<file path="src/rtl/fifo_sc_flags.sv">
// fifo_sc_flags
// Single-clock FIFO for buffering commands/data between pipeline stages in
// one clock domain. It provides an occupancy count, programmable almost-full
// and almost-empty flags, a selectable first-word-fall-through read mode and
// sticky overflow/underflow error flags.
//
// Ports:
//   Clk         - clock, all state changes on the rising edge
//   Reset       - asynchronous active-high reset
//   Data        - write data (WIDTH bits)
//   WrEn        - write request, accepted only when not Full
//   RdEn        - read request (standard mode) / pop acknowledge (FWFT mode)
//   ClrErr      - synchronous clear of Overflow and Underflow
//   Q           - read data (WIDTH bits)
//   Empty       - occupancy is zero
//   Full        - occupancy equals DEPTH
//   AlmostEmpty - occupancy <= AE_LEVEL
//   AlmostFull  - occupancy >= AF_LEVEL
//   Cnt         - current occupancy ($clog2(DEPTH)+1 bits)
//   Overflow    - sticky, set by a write attempted while Full
//   Underflow   - sticky, set by a read attempted while Empty
module fifo_sc_flags #(
  parameter int WIDTH    = 32,
  parameter int DEPTH    = 4,
  parameter int FWFT     = 0,
  parameter int AF_LEVEL = DEPTH - 1,
  parameter int AE_LEVEL = 1
) (
  input  logic                     Clk,
  input  logic                     Reset,
  input  logic [WIDTH-1:0]         Data,
  input  logic                     WrEn,
  input  logic                     RdEn,
  input  logic                     ClrErr,
  output logic [WIDTH-1:0]         Q,
  output logic                     Empty,
  output logic                     Full,
  output logic                     AlmostEmpty,
  output logic                     AlmostFull,
  output logic [$clog2(DEPTH):0]   Cnt,
  output logic                     Overflow,
  output logic                     Underflow
);

  localparam int AW = $clog2(DEPTH);
  localparam int CW = AW + 1;

  localparam logic [CW-1:0] DEPTH_C = CW'(DEPTH);
  localparam logic [CW-1:0] AF_C    = CW'(AF_LEVEL);
  localparam logic [CW-1:0] AE_C    = CW'(AE_LEVEL);

  // Reject illegal configurations while elaborating instead of building a
  // FIFO whose pointer wrap or flag thresholds would silently misbehave.
  if (WIDTH < 1) begin : gen_bad_width
    $error("fifo_sc_flags: WIDTH must be at least 1");
  end
  if ((DEPTH < 2) || ((DEPTH & (DEPTH - 1)) != 0)) begin : gen_bad_depth
    $error("fifo_sc_flags: DEPTH must be a power of two and at least 2");
  end
  if ((AF_LEVEL < 1) || (AF_LEVEL > DEPTH)) begin : gen_bad_af
    $error("fifo_sc_flags: AF_LEVEL must lie in 1..DEPTH");
  end
  if ((AE_LEVEL < 0) || (AE_LEVEL >= DEPTH)) begin : gen_bad_ae
    $error("fifo_sc_flags: AE_LEVEL must lie in 0..DEPTH-1");
  end

  logic [WIDTH-1:0] mem [DEPTH];

  logic [AW-1:0] wrPtr_q, wrPtr_d;
  logic [AW-1:0] rdPtr_q, rdPtr_d;
  logic [CW-1:0] cnt_q,   cnt_d;
  logic          ovf_q,   ovf_d;
  logic          udf_q,   udf_d;
  logic          wrOk;
  logic          rdOk;

  // Status flags are decoded straight from the registered count, so they
  // move on the same edge as Cnt and never look ahead at this cycle's access.
  assign Empty       = (cnt_q == '0);
  assign Full        = (cnt_q == DEPTH_C);
  assign AlmostEmpty = (cnt_q <= AE_C);
  assign AlmostFull  = (cnt_q >= AF_C);
  assign Cnt         = cnt_q;
  assign Overflow    = ovf_q;
  assign Underflow   = udf_q;

  // Accept decisions and next-state computation. Accesses are judged against
  // the current registered flags only, so a write while Full is dropped even
  // if a read frees a slot in the same cycle, and a read while Empty is
  // dropped even if a write lands in the same cycle. Pointers wrap for free
  // because DEPTH is a power of two. For the sticky errors the clear is
  // applied first so that a fresh error in the same cycle wins.
  always_comb begin
    wrOk    = WrEn && !Full;
    rdOk    = RdEn && !Empty;
    wrPtr_d = wrPtr_q;
    rdPtr_d = rdPtr_q;
    cnt_d   = cnt_q;
    ovf_d   = ovf_q;
    udf_d   = udf_q;

    if (wrOk) begin
      wrPtr_d = wrPtr_q + AW'(1);
    end
    if (rdOk) begin
      rdPtr_d = rdPtr_q + AW'(1);
    end
    cnt_d = cnt_q + CW'(wrOk) - CW'(rdOk);

    if (ClrErr) begin
      ovf_d = 1'b0;
      udf_d = 1'b0;
    end
    if (WrEn && Full) begin
      ovf_d = 1'b1;
    end
    if (RdEn && Empty) begin
      udf_d = 1'b1;
    end
  end

  // Control state register. Reset empties the FIFO at once by clearing the
  // pointers and count; the storage itself is left untouched.
  always_ff @(posedge Clk or posedge Reset) begin
    if (Reset) begin
      wrPtr_q <= '0;
      rdPtr_q <= '0;
      cnt_q   <= '0;
      ovf_q   <= 1'b0;
      udf_q   <= 1'b0;
    end else begin
      wrPtr_q <= wrPtr_d;
      rdPtr_q <= rdPtr_d;
      cnt_q   <= cnt_d;
      ovf_q   <= ovf_d;
      udf_q   <= udf_d;
    end
  end

  // Storage array, written only on accepted writes. It has no reset so it
  // can map onto plain RAM; stale words are unreachable once the pointers
  // are cleared.
  always_ff @(posedge Clk) begin
    if (wrOk && !Reset) begin
      mem[wrPtr_q] <= Data;
    end
  end

  if (FWFT == 0) begin : gen_std_read
    logic [WIDTH-1:0] q_q, q_d;

    // Standard read: the head word is captured on an accepted read and held
    // otherwise, including across rejected reads.
    always_comb begin
      q_d = q_q;
      if (rdOk) begin
        q_d = mem[rdPtr_q];
      end
    end

    // Output data register for standard mode.
    always_ff @(posedge Clk or posedge Reset) begin
      if (Reset) begin
        q_q <= '0;
      end else begin
        q_q <= q_d;
      end
    end

    assign Q = q_q;
  end else begin : gen_fwft_read
    // Fall-through read: the head word is shown whenever the FIFO holds
    // data, and RdEn merely pops it. An empty FIFO presents zero.
    assign Q = Empty ? '0 : mem[rdPtr_q];
  end

endmodule

</file>
<file path="config.mk">
export PLATFORM = ihp-sg13g2
export DESIGN_NAME = fifo_sc_flags
export DESIGN_NICKNAME = d
export VERILOG_FILES = /design/src/rtl/fifo_sc_flags.sv
export SDC_FILE = /design/constraint.sdc
export NUM_CORES = 1
export LEC_CHECK = 0
export BUFFER_PORTS_ARGS = -buffer_cell sg13g2_buf_2
export CORE_MARGIN = 18
export CORE_UTILIZATION = 58
export DETAILED_ROUTE_END_ITERATION = 16
export PLACE_DENSITY = 0.9
export SYNTH_ARGS = -nofsm -noshare
export SYNTH_HDL_FRONTEND = slang
export SYNTH_SLANG_ARGS = --single-unit
</file>
<file path="constraint.sdc">
create_clock -name Clk -period 1.5 [get_ports Clk]
set_input_delay 0.3 -clock Clk [delete_from_list [all_inputs] [get_ports Clk]]
set_output_delay 0.3 -clock Clk [all_outputs]
set_load 0.01 [all_outputs]
</file>
==> flow_summary.ini, run 1 <==
[outcome]
outcome = finished, violations left
violations = max-fanout violations

[placement]
dpl.hpwl_um = 16110
placement.io_buffers = 77
gp_congestion = 0.4769

[synthesis]
avgSynthCellArea_um2 = 30.55
netlist_area_mm2 = 0.01317
synth_top_area_cell = dfrbpq_1
synthFlopType = dfrbpq_1
seq_area_frac_synth = 0.6287
synthTopCellsByArea = dfrbpq_1, mux2_1, mux4_1
ys_warn_count = 1
yosys.area.top_type_share = 0.6287
ys_ff_latch = 169
syn_inst = 431
synth_cell_types = 27

[sta]
drv_fanout = 1
setup_viol = 0
hold_viol = 0
slew_viol_final = 0
setup_tns_ns = 0
finalCritPeriodShare = 0.8435
fmax_ghz = 0.7904
relSlewSlack = 0.8757
rsz0062_at_grt = false
fin_skew_ns = 0.005929
tightestPinTransition_ns = 0.3117
fin_crit_ns = 1.265

[cts]
cts_tree = done
numCtsBuffers = 49
clockRootBuffer = buf_8
cts.clk_slew.worst_paths_ns = 0.03
postCtsHoldBufs = 0
h-tree-depth = 5
insertion_delay_ns = 0.37
cts_sinks = 169
clockBufferDepth = 3
post_cts_resized = 0
cts_setup_buffers = 0

[grt]
grt_max_degree = 17
top_usage_layer = Metal2
antenna_found_initial = 0
metal2_usage = 0.2385
gr-usage-all-layers = 0.08844
grt_pass1_wl_um = 34590
grt.metal4_usage = 0.0007724
grt_pass1_vias = 4679
grtUsagemetal3 = 0.1269
grt-ovfl-total = 0

[worst_setup_path]
cp-start-kind = flip-flop
critPathArrivalTime_ns = 1.51
worstPathRequired_ns = 1.75
crit_path_end_kind = flip-flop
worst-path-max-fanout = 8
setup.worst_path.class = reg -> reg

[cells_and_area]
nNetsFinal = 749
drive_above_1_share = 0.2128
n_antenna_cell = 0
finalCoreUtilization = 0.7452
layout_common_cells = dfrbpq_1, mux2_1, tiehi
layout.area.seq_mm2 = 0.008279
multi_input_area_mm2 = 0.004507
area_growth_pct = 25.34
fillCellCount = 812
layout_commonest_cell = dfrbpq_1

[power]
p_leak_uw = 0.5007
power_switching_uw = 3828
clkPwrFrac = 0.244
p_int_uw = 15240
vdd_drop_max_uv = 9022
swShare = 0.2007
p_seq_frac = 0.528
power_density_mw_per_mm2 = 1156
combPwrFrac = 0.228

[run]
cap_violations = 0

[die]
ios = 78
die_h_um = 186.7
tap_cells = 0
dieArea_mm2 = 0.03485
core_area_mm2 = 0.02215
initial_utilization = 0.5946
die_width_um = 186.7
num_rows = 39

[worst_hold_path]
hold_path.class = in -> reg

[drt]
wl_metal4_um = 365
wl_per_cell_um = 30.58
wirelength_metal2_um = 12960
vias = 4178
ant_nets = 0
route.detailed.drc = 0
routed-wl-metal3_um = 8666
drt_iter0_drc = 204
routed_wl_um = 21990
dr.pass1.iters = 4
viasPerCell = 5.811
[per-stage QoR]
step	std cells	power (uW)	worst slack (ns)	cell area [um2]	hold slack, ns
after floorplan	558	13180	0.1999	14090	0.2875
after global placement	661	14250	0.2199	14950	0.3025
after detailed placement	661	14470	0.1869	14950	0.3088
after CTS	719	19190	0.2345	16510	0.1199
after global routing	719	19860	0.08642	16510	0.1174
final	719	19070	0.2348	16510	0.1443
[cell usage after synthesis, types with 2 or more instances]
master	count
mux2_2	2
xor2_1	2
inv_1	7
mux4_1	32
nand2b_1	3
nor3_1	2
xnor2_1	3
a21oi_1	2
buf_2	13
nand2_1	5
buf_1	7
buf_8	4
nor2_1	4
mux2_1	159
a21o_1	2
dfrbpq_1	169
buf_4	2
a22oi_1	2
o21ai_1	3
[layout make-up]
type,count,share of cell area
tie cells,128,0.05628
inverters,7,0.002308
flip-flops and latches,169,0.5016
clock inverters,9,0.002968
repair buffers,130,0.07266
multi-input cells,227,0.2731
clock buffers,49,0.09113
[critical path, cell delays in order (launching register included)]
cell and delay, ns:
dfrbpq_1 0.23, nor3_1 0.20, nand2b_1 0.23, buf_1 0.26, mux2_1 0.22
[registers in the layout, summed over array words and instances, names as in the netlist]
register / cells
wrPtr_q: 2
Cnt: 3
mem: 128
rdPtr_q: 2
Underflow: 1
Q: 32
Overflow: 1
[cells by family after synthesis]
logic type,count (synthesis),synth area share
compound gates,10,0.008123
xor+xnor,5,0.005511
buf+inv,34,0.02852
flops,169,0.6287
mux,193,0.3147
other cells,1,0.0005511
simple gates,19,0.01392
[power by group through the flow]
stage | Clock [uW] | Sequential (uW) | Combinational [uW]
finish | 4650 | 10100 | 4350
global placement | 0 | 10000 | 4240
floorplan | 0 | 9870 | 3320
CTS | 4690 | 10100 | 4400
detailed placement | 0 | 10100 | 4340
global route | 4890 | 10300 | 4690
[worst paths after layout]
kind                            startpoint    endpoint  slack (ns)  cells after the start
worst max-delay path                Cnt[0]       Q[14]        0.23                      4
worst min-delay path              Data[16]  mem[3][16]        0.14                      2
worst max register to register      Cnt[0]       Q[14]        0.23                      4
worst min register to register        Q[9]        Q[9]        0.31                      1
max in group asynchronous            Reset       Q[25]        0.76                      4
min in group asynchronous            Reset        Q[9]        0.33                      2
[layer usage]
metal	vias up	part of all wire
Metal5	-	0
Metal1	2205	-
Metal3	60	0.39
Metal2	1913	0.59
Metal4	0	0.017
Note: power is estimated with default switching activity, not from simulation.
==> inputs of run 2 (changes only) <==
--- a/config.mk
+++ b/config.mk
@@ -5,11 +5,12 @@
 export SDC_FILE = /design/constraint.sdc
 export NUM_CORES = 1
 export LEC_CHECK = 0
+export ABC_AREA = 1
 export BUFFER_PORTS_ARGS = -buffer_cell sg13g2_buf_2
 export CORE_MARGIN = 18
-export CORE_UTILIZATION = 58
+export CORE_UTILIZATION = 53
 export DETAILED_ROUTE_END_ITERATION = 16
-export PLACE_DENSITY = 0.9
+export PLACE_DENSITY = 0.86
 export SYNTH_ARGS = -nofsm -noshare
 export SYNTH_HDL_FRONTEND = slang
 export SYNTH_SLANG_ARGS = --single-unit
==> constraint.sdc (replaced) <==
create_clock -name Clk -period 1.1 [get_ports Clk]
set_input_delay 0.22 -clock Clk [delete_from_list [all_inputs] [get_ports Clk]]
set_output_delay 0.22 -clock Clk [all_outputs]
set_load 0.01 [all_outputs]
==> run 2 against run 1 <==
Against the previous run:
- the flow finishes with violations (max-fanout violations, negative setup slack)
- count of clock-buffer cells in the layout is the same
- largest power group unchanged
- sequential cell count is the same
- worst setup slack lost 0.26 ns
- via count grew 47%
- clock power grew 37%
- largest cell class unchanged
- critical path depth grew 3
- critical path type unchanged
==> flow_summary.ini, run 2 <==
[drt]
route.detailed.drc = 0
routed_wl_um = 26310
dr.pass1.iters = 4
ant_nets = 0
viasPerCell = 5.550
drt_iter0_drc = 355
vias = 6155
wl_per_cell_um = 23.72

[sta]
fmax_ghz = 0.8868
drv_fanout = 1
setup_viol = 5
fin_crit_ns = 1.128
hold_viol = 0
rsz0062_at_grt = true
slew_viol_final = 0
fin_skew_ns = 0.01494
finalCritPeriodShare = 1.025
tightestPinTransition_ns = 0.2569
relSlewSlack = 0.8975
fin_ws_ns = -0.02765

[grt]
gr-usage-all-layers = 0.08105
grt-ovfl-total = 0
grt_max_degree = 17
antenna_found_initial = 0
grt_pass1_wl_um = 39560
grt_pass1_vias = 6197

[synthesis]
synth_mux_area_frac = 0.03857
ys_warn_count = 1
ys_ff_latch = 169
synth-xor-area-share = 0.005786
synth_cell_types = 23
synth_top_area_cell = dfrbpq_1
synth_comb_area_leader = compound AO/OA/AOI/OAI gates
yosys.area_share.simple = 0.1222
synthTopCellsByArea = dfrbpq_1, o21ai_1, nand2_2
avgSynthCellArea_um2 = 19.13
synth_compound_area_frac = 0.1594
synth.top_cells.by_count = o21ai_1, dfrbpq_1, nand2_2
syn_inst = 787
yosys.area.top_type_share = 0.5500
netlist_area_mm2 = 0.01505
yosysMostFrequentCell = o21ai_1
seq_area_frac_synth = 0.5500
synthFlopType = dfrbpq_1

[worst_setup_path]
cp-start-kind = flip-flop
worst-r2r-setup-slack_ns = -0.03
worst-path-max-fanout = 8
crit_slowest_cell = dfrbpq_2
worstPathRequired_ns = 1.33
rr_worst_depth = 7
critPathBufInv = 4
max_stage_delay_ns = 0.20
crit_path_end_kind = flip-flop
critPathArrivalTime_ns = 1.36
worst_r2r_endpoint = mem[3][23]
crit_family = buffers and inverters
path_cells = buf_2 > a21oi_2 > nand3_1 > buf_4 > buf_16 > buf_1 > o21ai_1
r2r-start = Cnt[2]
setup.worst_path.class = reg -> reg

[die]
tap_cells = 0
dieArea_mm2 = 0.04183
num_rows = 44
core_area_mm2 = 0.02794
ios = 78
die_h_um = 204.5
initial_utilization = 0.5387
die_width_um = 204.5

[cells_and_area]
nNetsFinal = 1139
finalCoreUtilization = 0.6627
drive_above_1_share = 0.3012
largest_reg_flops = 128
area_growth_pct = 23.01
regMostFlops = mem
layout_commonest_cell = o21ai_1
layout_common_cells = o21ai_1, dfrbpq_1, tiehi
n_antenna_cell = 0

[worst_hold_path]
holdPathEnd = Underflow
hp-start = ClrErr
hold_path.class = in -> reg
min_path_cells = 3

[power]
power_switching_uw = 6819
combPwrFrac = 0.258
power_density_mw_per_mm2 = 1444
total_power_uw = 26730
vdd_drop_max_uv = 27150
p_seq_frac = 0.505
p_int_uw = 19910
p_leak_uw = 0.7476
clkPwrFrac = 0.237
swShare = 0.2551

[cts]
postCtsHoldBufs = 0
insertion_delay_ns = 0.38
clockBufferDepth = 3
cts.clk_slew.worst_paths_ns = 0.03
h-tree-depth = 5
cts_tree = done
cts_sinks = 169
numCtsBuffers = 49
clockRootBuffer = buf_8

[outcome]
outcome = finished, violations left
violations = max-fanout violations, negative setup slack

[run]
cap_violations = 0

[placement]
placement.io_buffers = 77
dpl.hpwl_um = 18200
gp_congestion = 0.4864
[run 2: cell types whose count changed after synthesis, moves of 7 or more]
cell     change
mux2_1     -127
mux4_1      -32
nand3_1      +7
nor2_1      +32
o21ai_1    +223
nand2_1     +13
a21oi_1     +30
inv_1       +65
buf_16      +23
nand2_2    +121
[run 2: final cells by class]
cell class | count | area [um2]
Sequential cell | 169 | 8285
Multi-Input combinational cell | 489 | 4906
Inverter | 75 | 426.4
Clock buffer | 49 | 1504
Clock inverter | 9 | 48.99
Fill cell | 1264 | 9426
Tie cell | 128 | 929.0
Timing Repair Buffer | 190 | 2417
[run 2: logic make-up after synthesis]
| family | after synthesis |
|---|---|
| AO/OA/AOI/OAI | 262 |
| AND/OR/NAND/NOR | 189 |
| flip-flops | 169 |
| buffers and inverters | 128 |
| multiplexers | 32 |
| XOR/XNOR | 6 |
| other | 1 |
[run 2: routing by layer]
layer	up-vias	routed length, um	track usage
Metal2	2790	14350	0.2047
Metal3	132	11070	0.1270
Metal4	0	886	0.001389
Metal5	-	0	0
Metal1	3233	-	-
[run 2: tightest hold or removal path: stages]
cell,delay (ns)
buf_2,0.05
nand2b_1,0.07
o21ai_1,0.04
[run 2: worst max-delay path by stage]
stage / from / endpoint / cells after the start
4_1_cts: Cnt[2] / Empty / 4
5_1_grt: Cnt[2] / mem[0][29] / 7
2_1_floorplan: Cnt[1] / Cnt[2] / 9
6_report: Cnt[2] / mem[3][23] / 7
3_5_place_dp: WrEn / mem[3][30] / 7
3_3_place_gp: WrEn / mem[1][22] / 7
[run 2: power by group through the flow]
stage          logic (uW)  clock network (uW)  registers (uW)
5_1_grt              7610                6660           13700
2_1_floorplan        4710                   0           13300
6_report             6890                6350           13500
4_1_cts              6530                6380           13500
3_5_place_dp         6360                   0           13500
3_3_place_gp         6110                   0           13400
[run 2: per-stage QoR]
stage | instance area, um2 | hold WS [ns] | setup slack (ns) | cells | setup TNS, ns
global route | 18520 | 0.04772 | -0.07104 | 1109 | -1.861
CTS | 18080 | 0.02411 | -0.01323 | 1099 | -0.02162
finish | 18520 | 0.05852 | -0.02765 | 1109 | -0.05565
floorplan | 15980 | 0.2673 | 0.1032 | 914 | 0
global placement | 16410 | 0.2766 | 0.008094 | 1034 | 0
detailed placement | 16410 | 0.2804 | -0.03811 | 1034 | -0.6278
[run 2: timing repair]
action / 4_1_cts / 5_1_grt
setup buffers: 7 / 10
endpoints found under the setup margin: 48 / 135
pin swaps: 5 / 15
gates resized for setup: 13 / 39
==> inputs of run 3 (changes only) <==
==> constraint.sdc (replaced) <==
create_clock -name Clk -period 0.9 [get_ports Clk]
set_input_delay 0.18 -clock Clk [delete_from_list [all_inputs] [get_ports Clk]]
set_output_delay 0.18 -clock Clk [all_outputs]
set_load 0.01 [all_outputs]
==> run 3 against run 2 <==
Against the previous run:
- the flow still finishes with violations (max-fanout violations, negative setup slack)
- maximum frequency fell by 16%
- sequential cell count did not move
- highest routed layer unchanged
- routed wire length rose by 39%
- hold slack got worse by 0.0089 ns
- critical path depth rose by 2
- largest cell class unchanged
- via count rose by 18%
- sequential power rose by 24%
- largest power group unchanged
- non-clock buffer count rose by 48
- utilization rose by 6.9 points
- combinational power rose by 57%
==> flow_summary.ini, run 3 (synthesis results as in run 2) <==
[worst_setup_path]
crit_slowest_cell = dfrbpq_2
path_cells = nor2_2 > buf_1 > a21oi_2 > buf_1 > nand3_1 > buf_8 > buf_16 > buf_16 > o21ai_1
critPathArrivalTime_ns = 1.55
worst-path-max-fanout = 8
worstPathRequired_ns = 1.11
max_stage_delay_ns = 0.20
cp-start-kind = flip-flop
crit_path_end_kind = flip-flop
setup.worst_path.class = reg -> reg
rr_worst_depth = 9

[grt]
grt_pass1_vias = 6967
grtUsagemetal3 = 0.1418
antenna_found_initial = 0
grt_pass1_wl_um = 49270
top_usage_layer = Metal2
gr-usage-all-layers = 0.1036
metal2_usage = 0.2791
grt.metal4_usage = 0.01100
grt-ovfl-total = 0
grt_max_degree = 17

[sta]
rsz0062_at_grt = true
tightestPinTransition_ns = 0.2073
fmax_ghz = 0.7474
drv_fanout = 1
relSlewSlack = 0.9173
finalCritPeriodShare = 1.487
fin_ws_ns = -0.4379
slew_viol_final = 0
setup_viol = 173
fin_skew_ns = 0.01335
fin_crit_ns = 1.338
hold_ws_ns = 0.04963
hold_viol = 0

[cells_and_area]
drive_above_1_share = 0.3313
finalCoreUtilization = 0.7316
regMostFlops = mem
n_antenna_cell = 0
nNetsFinal = 1187
fin_cells = 1159
largest_reg_flops = 128
layout_common_cells = o21ai_1, dfrbpq_1, nand2_2, tiehi, buf_2
area_growth_pct = 35.81
final_area_mm2 = 0.02044
layout_commonest_cell = o21ai_1

[die]
ios = 78
die_width_um = 204.5
core_area_mm2 = 0.02794
dieArea_mm2 = 0.04183
tap_cells = 0
die_h_um = 204.5
initial_utilization = 0.5387
num_rows = 44

[drt]
vias = 7263
route.detailed.drc = 0
dr.pass1.iters = 5
drt_iter0_drc = 638
routed_wl_um = 36500
viasPerCell = 6.267
wl_per_cell_um = 31.49
ant_nets = 0

[placement]
placedCellCount = 1062
gp_congestion = 0.4837
dpl.hpwl_um = 19290
dpl_cell_area_mm2 = 0.01687
placement.io_buffers = 77

[cts]
cts_tree = done
cts_sinks = 169
clockBufferDepth = 3
clockRootBuffer = buf_8
h-tree-depth = 5
insertion_delay_ns = 0.38
cts.clk_slew.worst_paths_ns = 0.03
numCtsBuffers = 49

[power]
p_leak_uw = 0.6982
total_power_uw = 35570
power_density_mw_per_mm2 = 1740
vdd_drop_max_uv = 16080

[worst_hold_path]
min_path_cells = 3
hold_path.class = in -> reg

[outcome]
violations = max-fanout violations, negative setup slack
outcome = finished, violations left

[run]
cap_violations = 0
## run 3: changes by cell type in the layout (fill, tap and decap cells not counted), sizes merged
cell / before / now
dlygate4sd3: 0 / 1
buf: 239 / 288
## run 3: timing repair
item / CTS / global route
hold buffers: 1 / 0
setup buffers: 28 / 12
setup endpoints to repair: 163 / 179
gates resized for setup: 115 / 36
hold endpoints to repair: 2 / 0
pin swaps: 13 / 9
## run 3: worst paths after layout
check	start	endpoint	slack (ns)
setup / recovery	Cnt[1]	mem[2][18]	-0.44
hold / removal	Data[2]	mem[0][2]	0.05
setup reg to reg	Cnt[1]	mem[2][18]	-0.44
hold reg to reg	mem[0][22]	mem[0][22]	0.29
max in group asynchronous	Reset	Q[19]	0.52
min in group asynchronous	Reset	Q[29]	0.13
## run 3: report_power, final
part           total [uW]  switching (uW)  internal, uW
clock                8020            2690          5330
sequential          16700            1680         15000
combinational       10800            5510          5320
total               35600            9880         25700
## run 3: final cells by class
cell class / count / area (um2)
Timing Repair Buffer: 238 / 4289
Multi-Input combinational cell: 489 / 4939
Clock inverter: 9 / 48.99
Fill cell: 1031 / 7499
Sequential cell: 169 / 8294
Tie cell: 128 / 929.0
Inverter: 75 / 424.6
Clock buffer: 51 / 1519
## run 3: metal layers
metal   up-vias  part of all wire  wire (um)
Metal5        -                 0          0
Metal4        0             0.091       3314
Metal3      486              0.39      14080
Metal2     3428              0.52      19110
Metal1     3349                 -          -
## run 3: worst max-delay path, delay by kind of cell, from the launching register on
| kind | cells | cell delay (ns) |
|---|---|---|
| flops | 1 | 0.20 |
| simple gates | 2 | 0.18 |
| compound gates | 2 | 0.30 |
| buf+inv | 5 | 0.49 |
## run 3: stage by stage
| step | TNS, ns | worst slack [ns] |
|---|---|---|
| 6_report | -46.75 | -0.4379 |
| 5_1_grt | -59.14 | -0.5093 |
| 4_1_cts | -29.96 | -0.2652 |
| 3_5_place_dp | -13.09 | -0.1544 |
| 3_3_place_gp | -8.664 | -0.09588 |
| 2_1_floorplan | -2.931 | -0.03227 |
